File: src/rtl/serial_subtractor.sv
// Bit-serial unsigned subtract / less-than / equal unit, one bit per clock, LSB first.
// The borrow slice is built from counted single-bit gates whose usage is tallied in gate_counter_top.

module not_gate (
    input  logic en_i,
    input  logic a_i,
    output logic y_o,
    output logic act_o
);
    assign y_o   = ~a_i;
    assign act_o = en_i;
endmodule

module and_gate (
    input  logic en_i,
    input  logic a_i,
    input  logic b_i,
    output logic y_o,
    output logic act_o
);
    assign y_o   = a_i & b_i;
    assign act_o = en_i;
endmodule

module or_gate (
    input  logic en_i,
    input  logic a_i,
    input  logic b_i,
    output logic y_o,
    output logic act_o
);
    assign y_o   = a_i | b_i;
    assign act_o = en_i;
endmodule

module xor_gate (
    input  logic en_i,
    input  logic a_i,
    input  logic b_i,
    output logic y_o,
    output logic act_o
);
    assign y_o   = a_i ^ b_i;
    assign act_o = en_i;
endmodule

// Counts one use per gate instance each time its enable rises; cleared only by clear_i
// so that a subtractor reset does not lose the tally.
module gate_counter_top (
    input  logic        clock,
    input  logic        reset_n,
    input  logic        clear_i,
    input  logic [1:0]  not_act_i,
    input  logic [2:0]  and_act_i,
    input  logic [0:0]  or_act_i,
    input  logic [1:0]  xor_act_i,
    output logic [15:0] not_cnt_o,
    output logic [15:0] and_cnt_o,
    output logic [15:0] or_cnt_o,
    output logic [15:0] xor_cnt_o
);
    logic [7:0]  act, prev_q, rise;
    logic [15:0] not_cnt_q, and_cnt_q, or_cnt_q, xor_cnt_q;

    assign act  = {xor_act_i, or_act_i, and_act_i, not_act_i};
    assign rise = act & ~prev_q;

    always_ff @(posedge clock or negedge reset_n) begin
        if (!reset_n) prev_q <= '0;
        else          prev_q <= act;
    end

    always_ff @(posedge clock) begin
        if (clear_i) begin
            not_cnt_q <= '0;
            and_cnt_q <= '0;
            or_cnt_q  <= '0;
            xor_cnt_q <= '0;
        end else begin
            not_cnt_q <= not_cnt_q + 16'($countones(rise[1:0]));
            and_cnt_q <= and_cnt_q + 16'($countones(rise[4:2]));
            or_cnt_q  <= or_cnt_q  + 16'($countones(rise[5:5]));
            xor_cnt_q <= xor_cnt_q + 16'($countones(rise[7:6]));
        end
    end

    assign not_cnt_o = not_cnt_q;
    assign and_cnt_o = and_cnt_q;
    assign or_cnt_o  = or_cnt_q;
    assign xor_cnt_o = xor_cnt_q;
endmodule

// state | meaning
// IDLE  | waiting for start; operands captured on start
// RUN   | one operand bit per clock through the borrow slice
// DONE  | result valid, done pulse, back to IDLE next clock
module serial_subtractor #(
    parameter int WIDTH = 16
) (
    input  logic             clock,
    input  logic             reset_n,
    input  logic             cnt_clear_i,
    input  logic             start,
    input  logic [1:0]       op,
    input  logic [WIDTH-1:0] a,
    input  logic [WIDTH-1:0] b,
    output logic             busy,
    output logic             done,
    output logic [WIDTH-1:0] result,
    output logic             borrow_out,
    output logic [15:0]      not_cnt_o,
    output logic [15:0]      and_cnt_o,
    output logic [15:0]      or_cnt_o,
    output logic [15:0]      xor_cnt_o
);
    localparam int IW = (WIDTH > 1) ? $clog2(WIDTH) : 1;

    typedef enum logic [1:0] {ST_IDLE, ST_RUN, ST_DONE} state_t;

    state_t           state_q, state_d;
    logic [WIDTH-1:0] a_q, a_d, b_q, b_d, diff_q, diff_d, result_q, result_d;
    logic [1:0]       op_q, op_d;
    logic [IW-1:0]    idx_q, idx_d;
    logic             borrow_q, borrow_d, eq_q, eq_d;
    logic             busy_q, busy_d, done_q, done_d, bo_q, bo_d;

    logic       run_en, x, d, na, nx, gen, prop, eq_n, borrow_n;
    logic [1:0] not_act, xor_act;
    logic [2:0] and_act;
    logic [0:0] or_act;

    assign run_en = (state_q == ST_RUN);

    xor_gate u_xor_x (.en_i(run_en), .a_i(a_q[0]), .b_i(b_q[0]),   .y_o(x),        .act_o(xor_act[0]));
    xor_gate u_xor_d (.en_i(run_en), .a_i(x),      .b_i(borrow_q), .y_o(d),        .act_o(xor_act[1]));
    not_gate u_not_a (.en_i(run_en), .a_i(a_q[0]),                 .y_o(na),       .act_o(not_act[0]));
    not_gate u_not_x (.en_i(run_en), .a_i(x),                      .y_o(nx),       .act_o(not_act[1]));
    and_gate u_and_g (.en_i(run_en), .a_i(na),     .b_i(b_q[0]),   .y_o(gen),      .act_o(and_act[0]));
    and_gate u_and_p (.en_i(run_en), .a_i(nx),     .b_i(borrow_q), .y_o(prop),     .act_o(and_act[1]));
    and_gate u_and_e (.en_i(run_en), .a_i(eq_q),   .b_i(nx),       .y_o(eq_n),     .act_o(and_act[2]));
    or_gate  u_or_b  (.en_i(run_en), .a_i(gen),    .b_i(prop),     .y_o(borrow_n), .act_o(or_act[0]));

    gate_counter_top u_cnt (
        .clock     (clock),
        .reset_n   (reset_n),
        .clear_i   (cnt_clear_i),
        .not_act_i (not_act),
        .and_act_i (and_act),
        .or_act_i  (or_act),
        .xor_act_i (xor_act),
        .not_cnt_o (not_cnt_o),
        .and_cnt_o (and_cnt_o),
        .or_cnt_o  (or_cnt_o),
        .xor_cnt_o (xor_cnt_o)
    );

    always_ff @(posedge clock or negedge reset_n) begin
        if (!reset_n) begin
            state_q  <= ST_IDLE;
            a_q      <= '0;
            b_q      <= '0;
            diff_q   <= '0;
            op_q     <= '0;
            idx_q    <= '0;
            borrow_q <= 1'b0;
            eq_q     <= 1'b0;
            busy_q   <= 1'b0;
            done_q   <= 1'b0;
            result_q <= '0;
            bo_q     <= 1'b0;
        end else begin
            state_q  <= state_d;
            a_q      <= a_d;
            b_q      <= b_d;
            diff_q   <= diff_d;
            op_q     <= op_d;
            idx_q    <= idx_d;
            borrow_q <= borrow_d;
            eq_q     <= eq_d;
            busy_q   <= busy_d;
            done_q   <= done_d;
            result_q <= result_d;
            bo_q     <= bo_d;
        end
    end

    always_comb begin
        state_d  = state_q;
        a_d      = a_q;
        b_d      = b_q;
        diff_d   = diff_q;
        op_d     = op_q;
        idx_d    = idx_q;
        borrow_d = borrow_q;
        eq_d     = eq_q;
        busy_d   = busy_q;
        done_d   = 1'b0;
        result_d = result_q;
        bo_d     = bo_q;
        case (state_q)
            ST_IDLE: begin
                busy_d = 1'b0;
                if (start) begin
                    a_d      = a;
                    b_d      = b;
                    op_d     = op;
                    idx_d    = '0;
                    borrow_d = 1'b0;
                    eq_d     = 1'b1;
                    busy_d   = 1'b1;
                    state_d  = ST_RUN;
                end
            end
            ST_RUN: begin
                a_d      = a_q >> 1;
                b_d      = b_q >> 1;
                diff_d   = {d, diff_q[WIDTH-1:1]};
                borrow_d = borrow_n;
                eq_d     = eq_n;
                idx_d    = idx_q + IW'(1);
                if (idx_q == IW'(WIDTH - 1)) begin
                    state_d  = ST_DONE;
                    done_d   = 1'b1;
                    result_d = '0;
                    bo_d     = borrow_n;
                    // LT is the final borrow, EQ the final equality accumulator.
                    case (op_q)
                        2'b00:   result_d    = diff_d;
                        2'b01:   result_d[0] = borrow_n;
                        2'b10:   result_d[0] = eq_n;
                        default: bo_d        = 1'b0;
                    endcase
                end
            end
            ST_DONE: begin
                busy_d  = 1'b0;
                state_d = ST_IDLE;
            end
            default: state_d = ST_IDLE;
        endcase
    end

    assign busy       = busy_q;
    assign done       = done_q;
    assign result     = result_q;
    assign borrow_out = bo_q;
endmodule

File: config.mk
export PLATFORM = asap7
export DESIGN_NAME = serial_subtractor
export DESIGN_NICKNAME = d
export VERILOG_FILES = /design/src/rtl/serial_subtractor.sv
export SDC_FILE = /design/constraint.sdc
export NUM_CORES = 1
export LEC_CHECK = 0
export ABC_AREA = 1
export BUFFER_PORTS_ARGS = -buffer_cell BUFx4_ASAP7_75t_R
export CORE_ASPECT_RATIO = 0.5
export CORE_UTILIZATION = 40
export CORNER = TC
export CTS_CLUSTER_DIAMETER = 25
export DETAILED_ROUTE_END_ITERATION = 10
export PLACE_DENSITY = 0.7
export SYNTH_ARGS = -nofsm -noshare
export SYNTH_HDL_FRONTEND = slang
export SYNTH_HIERARCHICAL = 1
export SYNTH_MINIMUM_KEEP_SIZE = 0
export SYNTH_SLANG_ARGS = --single-unit
File: constraint.sdc
# times in ps, capacitances in fF
create_clock -name clock -period 720 [get_ports clock]
set_clock_uncertainty 20 [all_clocks]
set_input_delay 108 -clock clock [delete_from_list [all_inputs] [get_ports clock]]
set_output_delay 108 -clock clock [all_outputs]
set_load 1 [all_outputs]
==> results of run 1 <==
-- cells by family (layout without fill, tap and decap cells) --
group | count (synthesis) | after routing | share of synthesized area, %
compound gates | 142 | 142 | 14.6
xor+xnor | 5 | 5 | 0.770
fa+ha+maj | 4 | 4 | 0.743
buf+inv | 160 | 278 | 8.54
flops | 148 | 148 | 46.0
other cells | 2 | 84 | 0.0796
simple gates | 330 | 330 | 29.3
-- final timing paths --
path,from,to,slack [ps],cells after the start
min in group asynchronous,reset_n,b_q[9]$_DFFE_PN0P_,46,1
min reg2reg,eq_q$_DFFE_PN0P_,eq_q$_DFFE_PN0P_,36,1
max in group asynchronous,reset_n,u_cnt/prev_q[3]$_DFF_PN0_,574,1
min,eq_q$_DFFE_PN0P_,eq_q$_DFFE_PN0P_,36,1
max reg2reg,state_q[0]$_DFFE_PN0P_,u_cnt/and_cnt_o[15]$_SDFF_PP0_,149,13
max,state_q[0]$_DFFE_PN0P_,u_cnt/and_cnt_o[15]$_SDFF_PP0_,149,13
-- where the power goes --
group	switching (uW)	internal [uW]	leakage, uW
Sequential	48.4	339	0.0281
Combinational	228	162	0.0723
Clock	112	207	0.0116
Total	389	708	0.112
-- cells in the final DEF, fill, tap and decap left out, drive strengths merged, types with 4 or more instances in the layout --
cell       instances
BUF              146
INV              132
NOR2             107
NAND2             93
DFFASRHQN         84
TIEHI             84
DFFHQN            64
OAI21             63
AOI21             44
AND2              42
AND3              40
OR3               25
AO21              17
OA21              13
NAND3             10
OR4                6
FA                 4
XOR2               4
-- area by class of cell --
class	instances	area, um^2	share of cell area, %
clock buffers	22	6.79	5.13
clock inverters	10	0.787	0.594
inverters	122	5.67	4.28
multi-input cells	481	49.9	37.6
flip-flops and latches	148	50.5	38.1
well taps	86	2.51	1.89
tie cells	84	3.67	2.77
repair buffers	124	12.7	9.59
-- per-stage QoR --
stage | hold slack [ps] | power, uW
5_1_grt | 34.2 | 1140
6_report | 36.3 | 1100
3_5_place_dp | 36.6 | 787
3_3_place_gp | 36.4 | 782
2_1_floorplan | 34.6 | 745
4_1_cts | 35.6 | 1110
-- flip-flops by register name, summed over array words and instances, names as in the netlist, 2 cells and up --
name	flops
a_q	16
b_q	16
diff_q	15
idx_q	4
op_q	2
result	16
state_q	2
u_cnt/and_cnt_o	16
u_cnt/not_cnt_o	16
u_cnt/or_cnt_o	16
u_cnt/prev_q	8
u_cnt/xor_cnt_o	16
-- layer usage --
metal | up-vias | wire, um
M7 | - | 0
M6 | 0 | 0
M5 | 0 | 94
M4 | 117 | 122
M3 | 301 | 909
M2 | 3737 | 711
M1 | 2741 | -
==> metrics.txt, run 1 <==
# TYPE chip_impl_metric gauge
chip_impl_info{name="result_of_the_run",value="finished clean"} 1
chip_impl_metric{name="synth_cells",unit=""} 791
chip_impl_metric{name="final_period_util",unit="%"} 79.3
chip_impl_metric{name="core_region_area",unit="um^2"} 271
chip_impl_metric{name="drcViolationCount",unit=""} 0
chip_impl_info{name="global_route.peak_usage_layer",value="M2"} 1
chip_impl_metric{name="yosys_register_bits",unit=""} 148
chip_impl_metric{name="postPlaceCellArea",unit="um^2"} 125
chip_impl_metric{name="total_die_area",unit="um^2"} 349
chip_impl_info{name="worst_setup_path_end_kind",value="flip-flop"} 1
chip_impl_metric{name="die_w",unit="um"} 25.4
chip_impl_metric{name="maximum_number_of_pins_on_one_net_before_global_route_repair",unit=""} 85
chip_impl_metric{name="drt-vias-per-instance",unit=""} 6.40
chip_impl_info{name="crit_top_cell",value="NOR2x1"} 1
chip_impl_info{name="cts_tree",value="built"} 1
chip_impl_metric{name="cts-hold-fix-buffers",unit=""} 0
chip_impl_metric{name="maxCapViolations",unit=""} 0
chip_impl_info{name="grt_setup_unrepaired",value="false"} 1
chip_impl_metric{name="finish.cell_count_without_fillers",unit=""} 1077
chip_impl_metric{name="timing.max_slew.rel_slack",unit="%"} 21.6
chip_impl_metric{name="final_antenna_diode_count",unit=""} 0
chip_impl_metric{name="first_global_vias",unit=""} 6810
chip_impl_metric{name="timing.critical_path.arrival",unit="ps"} 615
chip_impl_metric{name="max-vdd-ir-drop",unit="uV"} 3140
chip_impl_metric{name="die_height",unit="um"} 13.7
chip_impl_metric{name="clkTransAtPathRegs",unit="ps"} 13
chip_impl_info{name="cp_cell_sequence",value="NOR2x1 -> NAND2x1 -> FAx1 -> AND3x1 -> FAx1 -> NOR2x1 -> NAND2x1 -> NOR2x1 -> NAND2x1 -> NOR2x1 -> INVx1 -> OR3x1 -> AND3x1"} 1
chip_impl_metric{name="routed_wirelength",unit="um"} 1840
chip_impl_metric{name="maxSlewViolCount",unit=""} 0
chip_impl_metric{name="cts-buffers-inserted",unit=""} 17
chip_impl_metric{name="layout.core_utilization",unit="%"} 48.8
chip_impl_info{name="synth_commonest_cells",value="105 x INVx1, 95 x NOR2x1, 85 x NAND2x1"} 1
chip_impl_metric{name="ys_seq_area_share",unit="%"} 46.0
chip_impl_metric{name="grt_first_pass_wirelength",unit="um"} 3110
chip_impl_metric{name="fp-row-count",unit=""} 43
chip_impl_metric{name="worst_pin_slew",unit="ps"} 251
chip_impl_metric{name="setup_tns",unit="ps"} 0
chip_impl_metric{name="cts-root-to-sink-buffers",unit=""} 2
chip_impl_info{name="cts_root_buffer",value="BUFx8"} 1
chip_impl_metric{name="grt_use_total",unit="%"} 6.76
chip_impl_metric{name="timing.final.ws_setup",unit="ps"} 149
chip_impl_metric{name="groute.layer.m4.usage",unit="%"} 2.68
chip_impl_metric{name="post_cts.resized_instances",unit=""} 0
chip_impl_info{name="synth_top_area_cell",value="DFFASRHQNx1"} 1
chip_impl_metric{name="yosysWarningCount",unit=""} 41
chip_impl_metric{name="placedCellCount",unit=""} 1045
chip_impl_metric{name="layout-drive-gt1-share",unit="%"} 26.1
chip_impl_metric{name="post-route-min-period",unit="ps"} 571
chip_impl_metric{name="timing.fmax",unit="GHz"} 1.75
chip_impl_metric{name="vias",unit=""} 6896
chip_impl_metric{name="initial_core_util",unit="%"} 40.5
chip_impl_info{name="critPathSlowestCell",value="DFFASRHQNx1"} 1
chip_impl_metric{name="critPathBufInv",unit=""} 1
chip_impl_metric{name="cts_setup_buffers",unit=""} 0
chip_impl_info{name="cp_top_family",value="simple AND/OR/NAND/NOR gates"} 1
chip_impl_metric{name="boundaryPins",unit=""} 121
chip_impl_info{name="critical_path.startpoint_type",value="flip-flop"} 1
chip_impl_metric{name="fillCellCount",unit=""} 1354
chip_impl_metric{name="nets",unit=""} 1020
chip_impl_metric{name="finalHoldViolCount",unit=""} 0
chip_impl_metric{name="synth-async-reset-ratio",unit="%"} 56.8
chip_impl_metric{name="gp_congestion",unit=""} 0.530
chip_impl_metric{name="htree_num_levels",unit=""} 4
chip_impl_metric{name="postSynthAreaPerCell",unit="um^2"} 0.139
chip_impl_metric{name="cp.required",unit="ps"} 763
chip_impl_metric{name="cp_slowest_stage_delay",unit="ps"} 109
chip_impl_metric{name="globalRoutem3Util",unit="%"} 13.2
chip_impl_metric{name="globalRoute.totalOverflow",unit=""} 0
chip_impl_metric{name="first_iter_violations",unit=""} 151
chip_impl_metric{name="ys_types",unit=""} 39
chip_impl_metric{name="final-setup-viol-count",unit=""} 0
chip_impl_metric{name="pre_cts_slack",unit="ps"} 143
chip_impl_metric{name="clkSinkCount",unit=""} 148
chip_impl_info{name="synth_most_common_cell",value="INVx1"} 1
chip_impl_metric{name="synth_top_area_share",unit="%"} 29.0
chip_impl_metric{name="syn2layout_area_growth",unit="%"} 20.7
chip_impl_metric{name="finish.instance_area",unit="um^2"} 133
chip_impl_metric{name="global_route.usage.m2",unit="%"} 14.4
chip_impl_metric{name="detail-route-antenna-nets",unit=""} 0
chip_impl_metric{name="clock_latency",unit="ps"} 79
chip_impl_metric{name="wl_per_cell",unit="um"} 1.71
chip_impl_metric{name="leak_pwr",unit="uW"} 0.112
chip_impl_info{name="most_used_dff_post_synth",value="DFFASRHQNx1"} 1
chip_impl_metric{name="netlist_area",unit="um^2"} 110
chip_impl_metric{name="place.detailed.hpwl",unit="um"} 1330
chip_impl_metric{name="critical_path.max_fanout",unit=""} 17
chip_impl_metric{name="cellPowerDensity",unit="nW/um^2"} 8280
chip_impl_info{name="crit_type",value="flip-flop to flip-flop"} 1
chip_impl_metric{name="drt-pass1-iter-count",unit=""} 3
chip_impl_info{name="synth_top_cells_by_area",value="DFFASRHQNx1 29%, DFFHQNx1 17%, NOR2x1 7.6%"} 1
chip_impl_metric{name="buffer_ports.inserted",unit=""} 120
chip_impl_info{name="min-delay-path-class",value="flip-flop to flip-flop"} 1
Note: power is estimated with default switching activity, not from simulation.
==> run 2: changes to the inputs <==
--- a/config.mk
+++ b/config.mk
@@ -12,7 +12,7 @@
 export CORNER = TC
 export CTS_CLUSTER_DIAMETER = 25
 export DETAILED_ROUTE_END_ITERATION = 10
-export PLACE_DENSITY = 0.7
+export PLACE_DENSITY = 0.72
 export SYNTH_ARGS = -nofsm -noshare
 export SYNTH_HDL_FRONTEND = slang
 export SYNTH_HIERARCHICAL = 1
==> constraint.sdc (replaced) <==
# times in ps, capacitances in fF
create_clock -name clock -period 480 [get_ports clock]
set_clock_uncertainty 20 [all_clocks]
set_input_delay 72 -clock clock [delete_from_list [all_inputs] [get_ports clock]]
set_output_delay 72 -clock clock [all_outputs]
set_load 1 [all_outputs]
==> metrics.txt, run 2 (synthesized netlist as in run 1, its figures left out) <==
# TYPE chip_impl_metric gauge
chip_impl_info{name="result_of_the_run",value="finished clean"} 1
chip_impl_metric{name="syn2layout_area_growth",unit="%"} 23.1
chip_impl_metric{name="routed_wirelength",unit="um"} 1910
chip_impl_metric{name="die_w",unit="um"} 25.4
chip_impl_metric{name="maxSlewViolCount",unit=""} 0
chip_impl_metric{name="area_of_the_multi_input_gates",unit="um^2"} 50.1
chip_impl_metric{name="boundaryPins",unit=""} 121
chip_impl_metric{name="fillCellCount",unit=""} 1344
chip_impl_metric{name="setup_tns",unit="ps"} 0
chip_impl_info{name="grt_setup_unrepaired",value="false"} 1
chip_impl_metric{name="worst_pin_slew",unit="ps"} 217
chip_impl_metric{name="cp.required",unit="ps"} 525
chip_impl_metric{name="clock_latency",unit="ps"} 84
chip_impl_metric{name="postPlaceCellArea",unit="um^2"} 126
chip_impl_metric{name="total_die_area",unit="um^2"} 349
chip_impl_metric{name="grt_use_total",unit="%"} 6.97
chip_impl_metric{name="timing.critical_path.arrival",unit="ps"} 504
chip_impl_metric{name="vias",unit=""} 7000
chip_impl_metric{name="maximum_number_of_pins_on_one_net_before_global_route_repair",unit=""} 85
chip_impl_metric{name="final-setup-viol-count",unit=""} 0
chip_impl_info{name="cts_tree",value="built"} 1
chip_impl_metric{name="drt-pass1-iter-count",unit=""} 3
chip_impl_metric{name="finish.instance_area",unit="um^2"} 135
chip_impl_metric{name="total_power",unit="uW"} 1710
chip_impl_metric{name="cellPowerDensity",unit="nW/um^2"} 12700
chip_impl_metric{name="cts-buffers-inserted",unit=""} 17
chip_impl_metric{name="timing.fmax",unit="GHz"} 2.18
chip_impl_info{name="cp_cell_sequence",value="INVx2 -> NOR2x2 -> NAND2x2 -> FAx1 -> BUFx3 -> AND3x2 -> FAx1 -> NOR2x1 -> NAND2x1 -> NOR2x1 -> INVx1 -> NOR2x1 -> AND2x4 -> AO21x1 -> AND3x1"} 1
chip_impl_metric{name="final_period_util",unit="%"} 95.6
chip_impl_metric{name="buffer_ports.inserted",unit=""} 120
chip_impl_metric{name="fp-row-count",unit=""} 43
chip_impl_metric{name="wl_m3",unit="um"} 963
chip_impl_metric{name="globalRoute.totalOverflow",unit=""} 0
chip_impl_metric{name="ff_latch_area",unit="um^2"} 50.5
chip_impl_metric{name="final_antenna_diode_count",unit=""} 0
chip_impl_metric{name="htree_num_levels",unit=""} 4
chip_impl_metric{name="clkTransAtPathRegs",unit="ps"} 13
chip_impl_info{name="min-delay-path-class",value="input port to flip-flop"} 1
chip_impl_info{name="cts_root_buffer",value="BUFx8"} 1
chip_impl_metric{name="max-vdd-ir-drop",unit="uV"} 5030
chip_impl_info{name="worst_setup_path_end_kind",value="flip-flop"} 1
chip_impl_metric{name="timing.max_slew.rel_slack",unit="%"} 32.3
chip_impl_metric{name="maxCapViolations",unit=""} 0
chip_impl_metric{name="initial_core_util",unit="%"} 40.5
chip_impl_metric{name="clkSinkCount",unit=""} 148
chip_impl_metric{name="drcViolationCount",unit=""} 0
chip_impl_metric{name="routed-wl-m4",unit="um"} 116
chip_impl_metric{name="layout.core_utilization",unit="%"} 49.8
chip_impl_metric{name="drt-vias-per-instance",unit=""} 6.38
chip_impl_metric{name="finalHoldViolCount",unit=""} 0
chip_impl_metric{name="gp_congestion",unit=""} 0.536
chip_impl_metric{name="grt_first_pass_wirelength",unit="um"} 3180
chip_impl_metric{name="critical_path.max_fanout",unit=""} 5
chip_impl_metric{name="place.detailed.hpwl",unit="um"} 1370
chip_impl_info{name="highest_count_cells_in_the_layout_ignoring_fill_and_taps",value="120 x BUFx4, 104 x INVx1, 94 x NOR2x1"} 1
chip_impl_metric{name="core_region_area",unit="um^2"} 271
chip_impl_metric{name="wl_m2",unit="um"} 738
chip_impl_info{name="critPathSlowestCell",value="DFFASRHQNx1"} 1
chip_impl_metric{name="layout-drive-gt1-share",unit="%"} 28.2
chip_impl_info{name="crit_top_cell",value="NOR2x1"} 1
chip_impl_info{name="commonest_non_fill_non_tap_cell_in_the_layout",value="BUFx4"} 1
chip_impl_metric{name="nets",unit=""} 1040
chip_impl_metric{name="post-route-min-period",unit="ps"} 459
chip_impl_metric{name="cts-root-to-sink-buffers",unit=""} 2
chip_impl_metric{name="wl_per_cell",unit="um"} 1.74
chip_impl_info{name="critical_path.startpoint_type",value="flip-flop"} 1
chip_impl_info{name="crit_type",value="flip-flop to flip-flop"} 1
chip_impl_metric{name="leak_pwr",unit="uW"} 0.116
chip_impl_metric{name="first_global_vias",unit=""} 6860
chip_impl_metric{name="first_iter_violations",unit=""} 135
chip_impl_metric{name="detail-route-antenna-nets",unit=""} 0
chip_impl_metric{name="cp_slowest_stage_delay",unit="ps"} 65
chip_impl_metric{name="die_height",unit="um"} 13.7
run 2: cell types whose count changed in the layout (fill, tap and decap cells not counted), sizes merged:
| cell | before | now |
|---|---|---|
| INV | 132 | 130 |
| BUF | 146 | 168 |
run 2: timing repair:
action,CTS,global route
hold endpoints to repair,2,4
resized for setup,0,2
hold buffers,2,4
setup endpoints to repair,4,14
cloned,0,0
setup buffers,2,3
pin swaps,2,6
run 2: worst max-delay path, delay by kind of cell, from the launching register on:
| family | cells | cell delay (ps) |
|---|---|---|
| AOI/OAI and AO/OA | 1 | 19 |
| adders and majority gates | 2 | 77 |
| and+or+nand+nor | 9 | 204 |
| DFF | 1 | 65 |
| buffers and inverters | 3 | 59 |
run 2: final timing paths:
path                                         from                        endpoint  slack (ps)  cells past startpoint
setup / recovery           state_q[1]$_DFFE_PN0P_  u_cnt/and_cnt_o[14]$_SDFF_PP0_          21                     15
hold / removal                              op[1]             op_q[1]$_DFFE_PN0P_           6                      3
setup reg to reg           state_q[1]$_DFFE_PN0P_  u_cnt/and_cnt_o[14]$_SDFF_PP0_          21                     15
hold reg to reg            diff_q[13]$_DFFE_PN0P_          diff_q[13]$_DFFE_PN0P_          36                      1
max in group asynchronous                 reset_n           result[2]$_DFFE_PN0P_         367                      1
min in group asynchronous                 reset_n             b_q[10]$_DFFE_PN0P_           7                      1
run 2: power by group:
group	internal, uW	total [uW]	switching (uW)
Clock	349	526	177
Combinational	255	608	353
Sequential	508	576	68.4
run 2: final cells by class:
class	count	area share, %
Clock buffer	24	5.61
Clock inverter	8	0.604
Inverter	122	4.21
Multi-Input combinational cell	481	37.1
Sequential cell	148	37.4
Tap cell	86	1.85
Tie cell	84	2.72
Timing Repair Buffer	144	10.6
run 2: metal layers:
metal,part of all wire [%],vias to the layer above,track usage (%)
M4,6.1,121,2.74
M7,0,-,0
M3,50,284,13.8
M5,4.7,0,2.87
M2,39,3814,14.8
M1,-,2781,-
M6,0,0,0
run 2: through the flow:
stage	worst slack, ps	cells	hold slack, ps
6_report	21.0	1097	5.63
5_1_grt	0.380	1097	0.187
4_1_cts	0.175	1090	1.63
3_5_place_dp	-12.2	1054	36.5
3_3_place_gp	-1.00	1054	36.2
2_1_floorplan	-52.8	873	30.8
==> run 3: changes to the inputs <==
--- a/config.mk
+++ b/config.mk
@@ -7,12 +7,14 @@
 export LEC_CHECK = 0
 export ABC_AREA = 1
 export BUFFER_PORTS_ARGS = -buffer_cell BUFx4_ASAP7_75t_R
+export CELL_PAD_IN_SITES_DETAIL_PLACEMENT = 1
+export CELL_PAD_IN_SITES_GLOBAL_PLACEMENT = 2
 export CORE_ASPECT_RATIO = 0.5
-export CORE_UTILIZATION = 40
+export CORE_UTILIZATION = 35
 export CORNER = TC
 export CTS_CLUSTER_DIAMETER = 25
 export DETAILED_ROUTE_END_ITERATION = 10
-export PLACE_DENSITY = 0.72
+export PLACE_DENSITY = 0.87
 export SYNTH_ARGS = -nofsm -noshare
 export SYNTH_HDL_FRONTEND = slang
 export SYNTH_HIERARCHICAL = 1
==> metrics.txt, run 3 (synthesized netlist as in run 1, its figures left out) <==
# TYPE chip_impl_metric gauge
chip_impl_metric{name="clkTransAtPathRegs",unit="ps"} 14
chip_impl_metric{name="wl_m2",unit="um"} 848
chip_impl_info{name="worst_setup_path_end_kind",value="flip-flop"} 1
chip_impl_metric{name="cp.required",unit="ps"} 526
chip_impl_metric{name="boundaryPins",unit=""} 121
chip_impl_info{name="critical_path.startpoint_type",value="flip-flop"} 1
chip_impl_metric{name="layout-drive-gt1-share",unit="%"} 27.9
chip_impl_metric{name="globalRoute.totalOverflow",unit=""} 0
chip_impl_metric{name="die_w",unit="um"} 27.1
chip_impl_metric{name="initial_core_util",unit="%"} 35.4
chip_impl_metric{name="gp_congestion",unit=""} 0.527
chip_impl_metric{name="finalHoldViolCount",unit=""} 0
chip_impl_metric{name="wl_m3",unit="um"} 1120
chip_impl_metric{name="routed-wl-m4",unit="um"} 118
chip_impl_metric{name="final_period_util",unit="%"} 95.5
chip_impl_info{name="critPathSlowestCell",value="DFFASRHQNx1"} 1
chip_impl_metric{name="drt-vias-per-instance",unit=""} 6.41
chip_impl_metric{name="buffer_ports.inserted",unit=""} 120
chip_impl_metric{name="drcViolationCount",unit=""} 0
chip_impl_metric{name="cellPowerDensity",unit="nW/um^2"} 12600
chip_impl_metric{name="leak_pwr",unit="uW"} 0.116
chip_impl_metric{name="core_region_area",unit="um^2"} 311
chip_impl_metric{name="maxSlewViolCount",unit=""} 0
chip_impl_metric{name="vias",unit=""} 7046
chip_impl_metric{name="die_height",unit="um"} 14.5
chip_impl_metric{name="first_global_vias",unit=""} 7297
chip_impl_metric{name="cts-buffers-inserted",unit=""} 17
chip_impl_metric{name="finish.cell_count_without_fillers",unit=""} 1100
chip_impl_metric{name="timing.critical_path.arrival",unit="ps"} 505
chip_impl_metric{name="worst_pin_slew",unit="ps"} 237
chip_impl_info{name="result_of_the_run",value="finished clean"} 1
chip_impl_metric{name="critPathBufInv",unit=""} 4
chip_impl_metric{name="total_die_area",unit="um^2"} 393
chip_impl_info{name="min-delay-path-class",value="input port to async pin"} 1
chip_impl_info{name="cts_root_buffer",value="BUFx8"} 1
chip_impl_info{name="cp_top_family",value="simple AND/OR/NAND/NOR gates"} 1
chip_impl_info{name="cp_cell_sequence",value="INVx2 -> NOR2x2 -> NAND2x2 -> FAx1 -> BUFx3 -> AND3x1 -> FAx1 -> NOR2x1 -> NAND2x2 -> NOR2x1 -> NAND2x1 -> NOR2x1 -> INVx2 -> BUFx3 -> OAI21x1 -> AND3x1"} 1
chip_impl_metric{name="clkSinkCount",unit=""} 148
chip_impl_metric{name="grt_first_pass_wirelength",unit="um"} 3550
chip_impl_metric{name="detail-route-antenna-nets",unit=""} 0
chip_impl_metric{name="setup_tns",unit="ps"} 0
chip_impl_metric{name="syn2layout_area_growth",unit="%"} 22.9
chip_impl_info{name="crit_type",value="flip-flop to flip-flop"} 1
chip_impl_metric{name="grt_use_total",unit="%"} 7.00
chip_impl_metric{name="final_antenna_diode_count",unit=""} 0
chip_impl_metric{name="post-route-min-period",unit="ps"} 458
chip_impl_metric{name="nets",unit=""} 1037
chip_impl_metric{name="fp-row-count",unit=""} 46
chip_impl_metric{name="clock_latency",unit="ps"} 82
chip_impl_metric{name="max-vdd-ir-drop",unit="uV"} 3760
chip_impl_info{name="commonest_non_fill_non_tap_cell_in_the_layout",value="BUFx4"} 1
chip_impl_metric{name="timing.max_slew.rel_slack",unit="%"} 26.0
chip_impl_metric{name="drt-pass1-iter-count",unit=""} 3
chip_impl_info{name="crit_top_cell",value="NOR2x1"} 1
chip_impl_metric{name="critical_path.max_fanout",unit=""} 4
chip_impl_metric{name="first_iter_violations",unit=""} 108
chip_impl_info{name="highest_count_cells_in_the_layout_ignoring_fill_and_taps",value="120 x BUFx4, 105 x INVx1, 94 x NOR2x1"} 1
chip_impl_metric{name="timing.fmax",unit="GHz"} 2.18
chip_impl_metric{name="final-setup-viol-count",unit=""} 0
chip_impl_metric{name="place.detailed.hpwl",unit="um"} 1560
chip_impl_info{name="cts_tree",value="built"} 1
chip_impl_metric{name="maximum_number_of_pins_on_one_net_before_global_route_repair",unit=""} 85
chip_impl_metric{name="wl_per_cell",unit="um"} 1.96
chip_impl_metric{name="maxCapViolations",unit=""} 0
chip_impl_metric{name="routed_wirelength",unit="um"} 2160
chip_impl_metric{name="fillCellCount",unit=""} 1882
chip_impl_metric{name="placedCellCount",unit=""} 1061
chip_impl_metric{name="cp_slowest_stage_delay",unit="ps"} 64
chip_impl_metric{name="htree_num_levels",unit=""} 4
chip_impl_metric{name="cts-root-to-sink-buffers",unit=""} 2
-- run 3: cell count changes in the layout (fill, tap and decap cells not counted), moves of 2 or more --
cell	change
BUFx3	-3
INVx3	+6
INVx4	-3
INVx6	-2
-- run 3: power by group --
group / total (uW) / internal [uW] / switching (uW) / leakage, uW
sequential: 577 / 508 / 68.9 / 0.0281
combinational: 617 / 256 / 360 / 0.0754
clock: 510 / 336 / 174 / 0.0124
-- run 3: final timing paths --
check                                       start                        endpoint  slack (ps)  cells past startpoint
max                        state_q[1]$_DFFE_PN0P_  u_cnt/and_cnt_o[15]$_SDFF_PP0_          22                     16
min                                       reset_n              b_q[8]$_DFFE_PN0P_           4                      1
max reg2reg                state_q[1]$_DFFE_PN0P_  u_cnt/and_cnt_o[15]$_SDFF_PP0_          22                     16
min reg2reg                 diff_q[3]$_DFFE_PN0P_           diff_q[3]$_DFFE_PN0P_          36                      1
max in group asynchronous                 reset_n              b_q[2]$_DFFE_PN0P_         360                      1
min in group clock                           b[8]              b_q[8]$_DFFE_PN0P_           4                      3
-- run 3: layout make-up --
type                       instances  area, um^2  area share (%)
timing repair buffer             141        14.3            10.6
inverter                         122        5.69            4.21
tie                               84        3.67            2.72
clock inverter                     9       0.700           0.518
clock buffer                      23        7.33            5.43
tap                               92        2.68            1.99
sequential                       148        50.5            37.4
multi-input combinational        481        50.2            37.2
-- run 3: metrics by stage --
stage / total power [uW] / utilization [%] / instance area, um^2 / hold WS, ps / worst slack [ps]
after floorplan: 1130 / - / 114 / 30.8 / -52.8
after global placement: 1190 / 40.7 / 126 / 36.1 / 1.55
after detailed placement: 1200 / 40.7 / 126 / 36.7 / -6.46
after CTS: 1720 / 43.4 / 135 / 0.403 / 9.24
after global routing: 1770 / 43.5 / 135 / 0.980 / -1.81
final: 1700 / 43.5 / 135 / 4.01 / 21.6
-- run 3: repair_timing --
item	in CTS	in global routing
pin swaps	1	2
hold buffers	3	1
gates resized for setup	1	1
setup endpoints to repair	4	7
setup buffers	1	2
endpoints found under the hold margin	3	1
gates cloned	0	0
-- run 3: metal layers --
layer	share of wire [%]	track usage [%]	vias to the layer above
M5	3.2	2.00	0
M7	0	0	-
M4	5.5	2.49	102
M2	39	14.9	3925
M3	52	14.6	244
M6	0	0	0
M1	-	-	2775
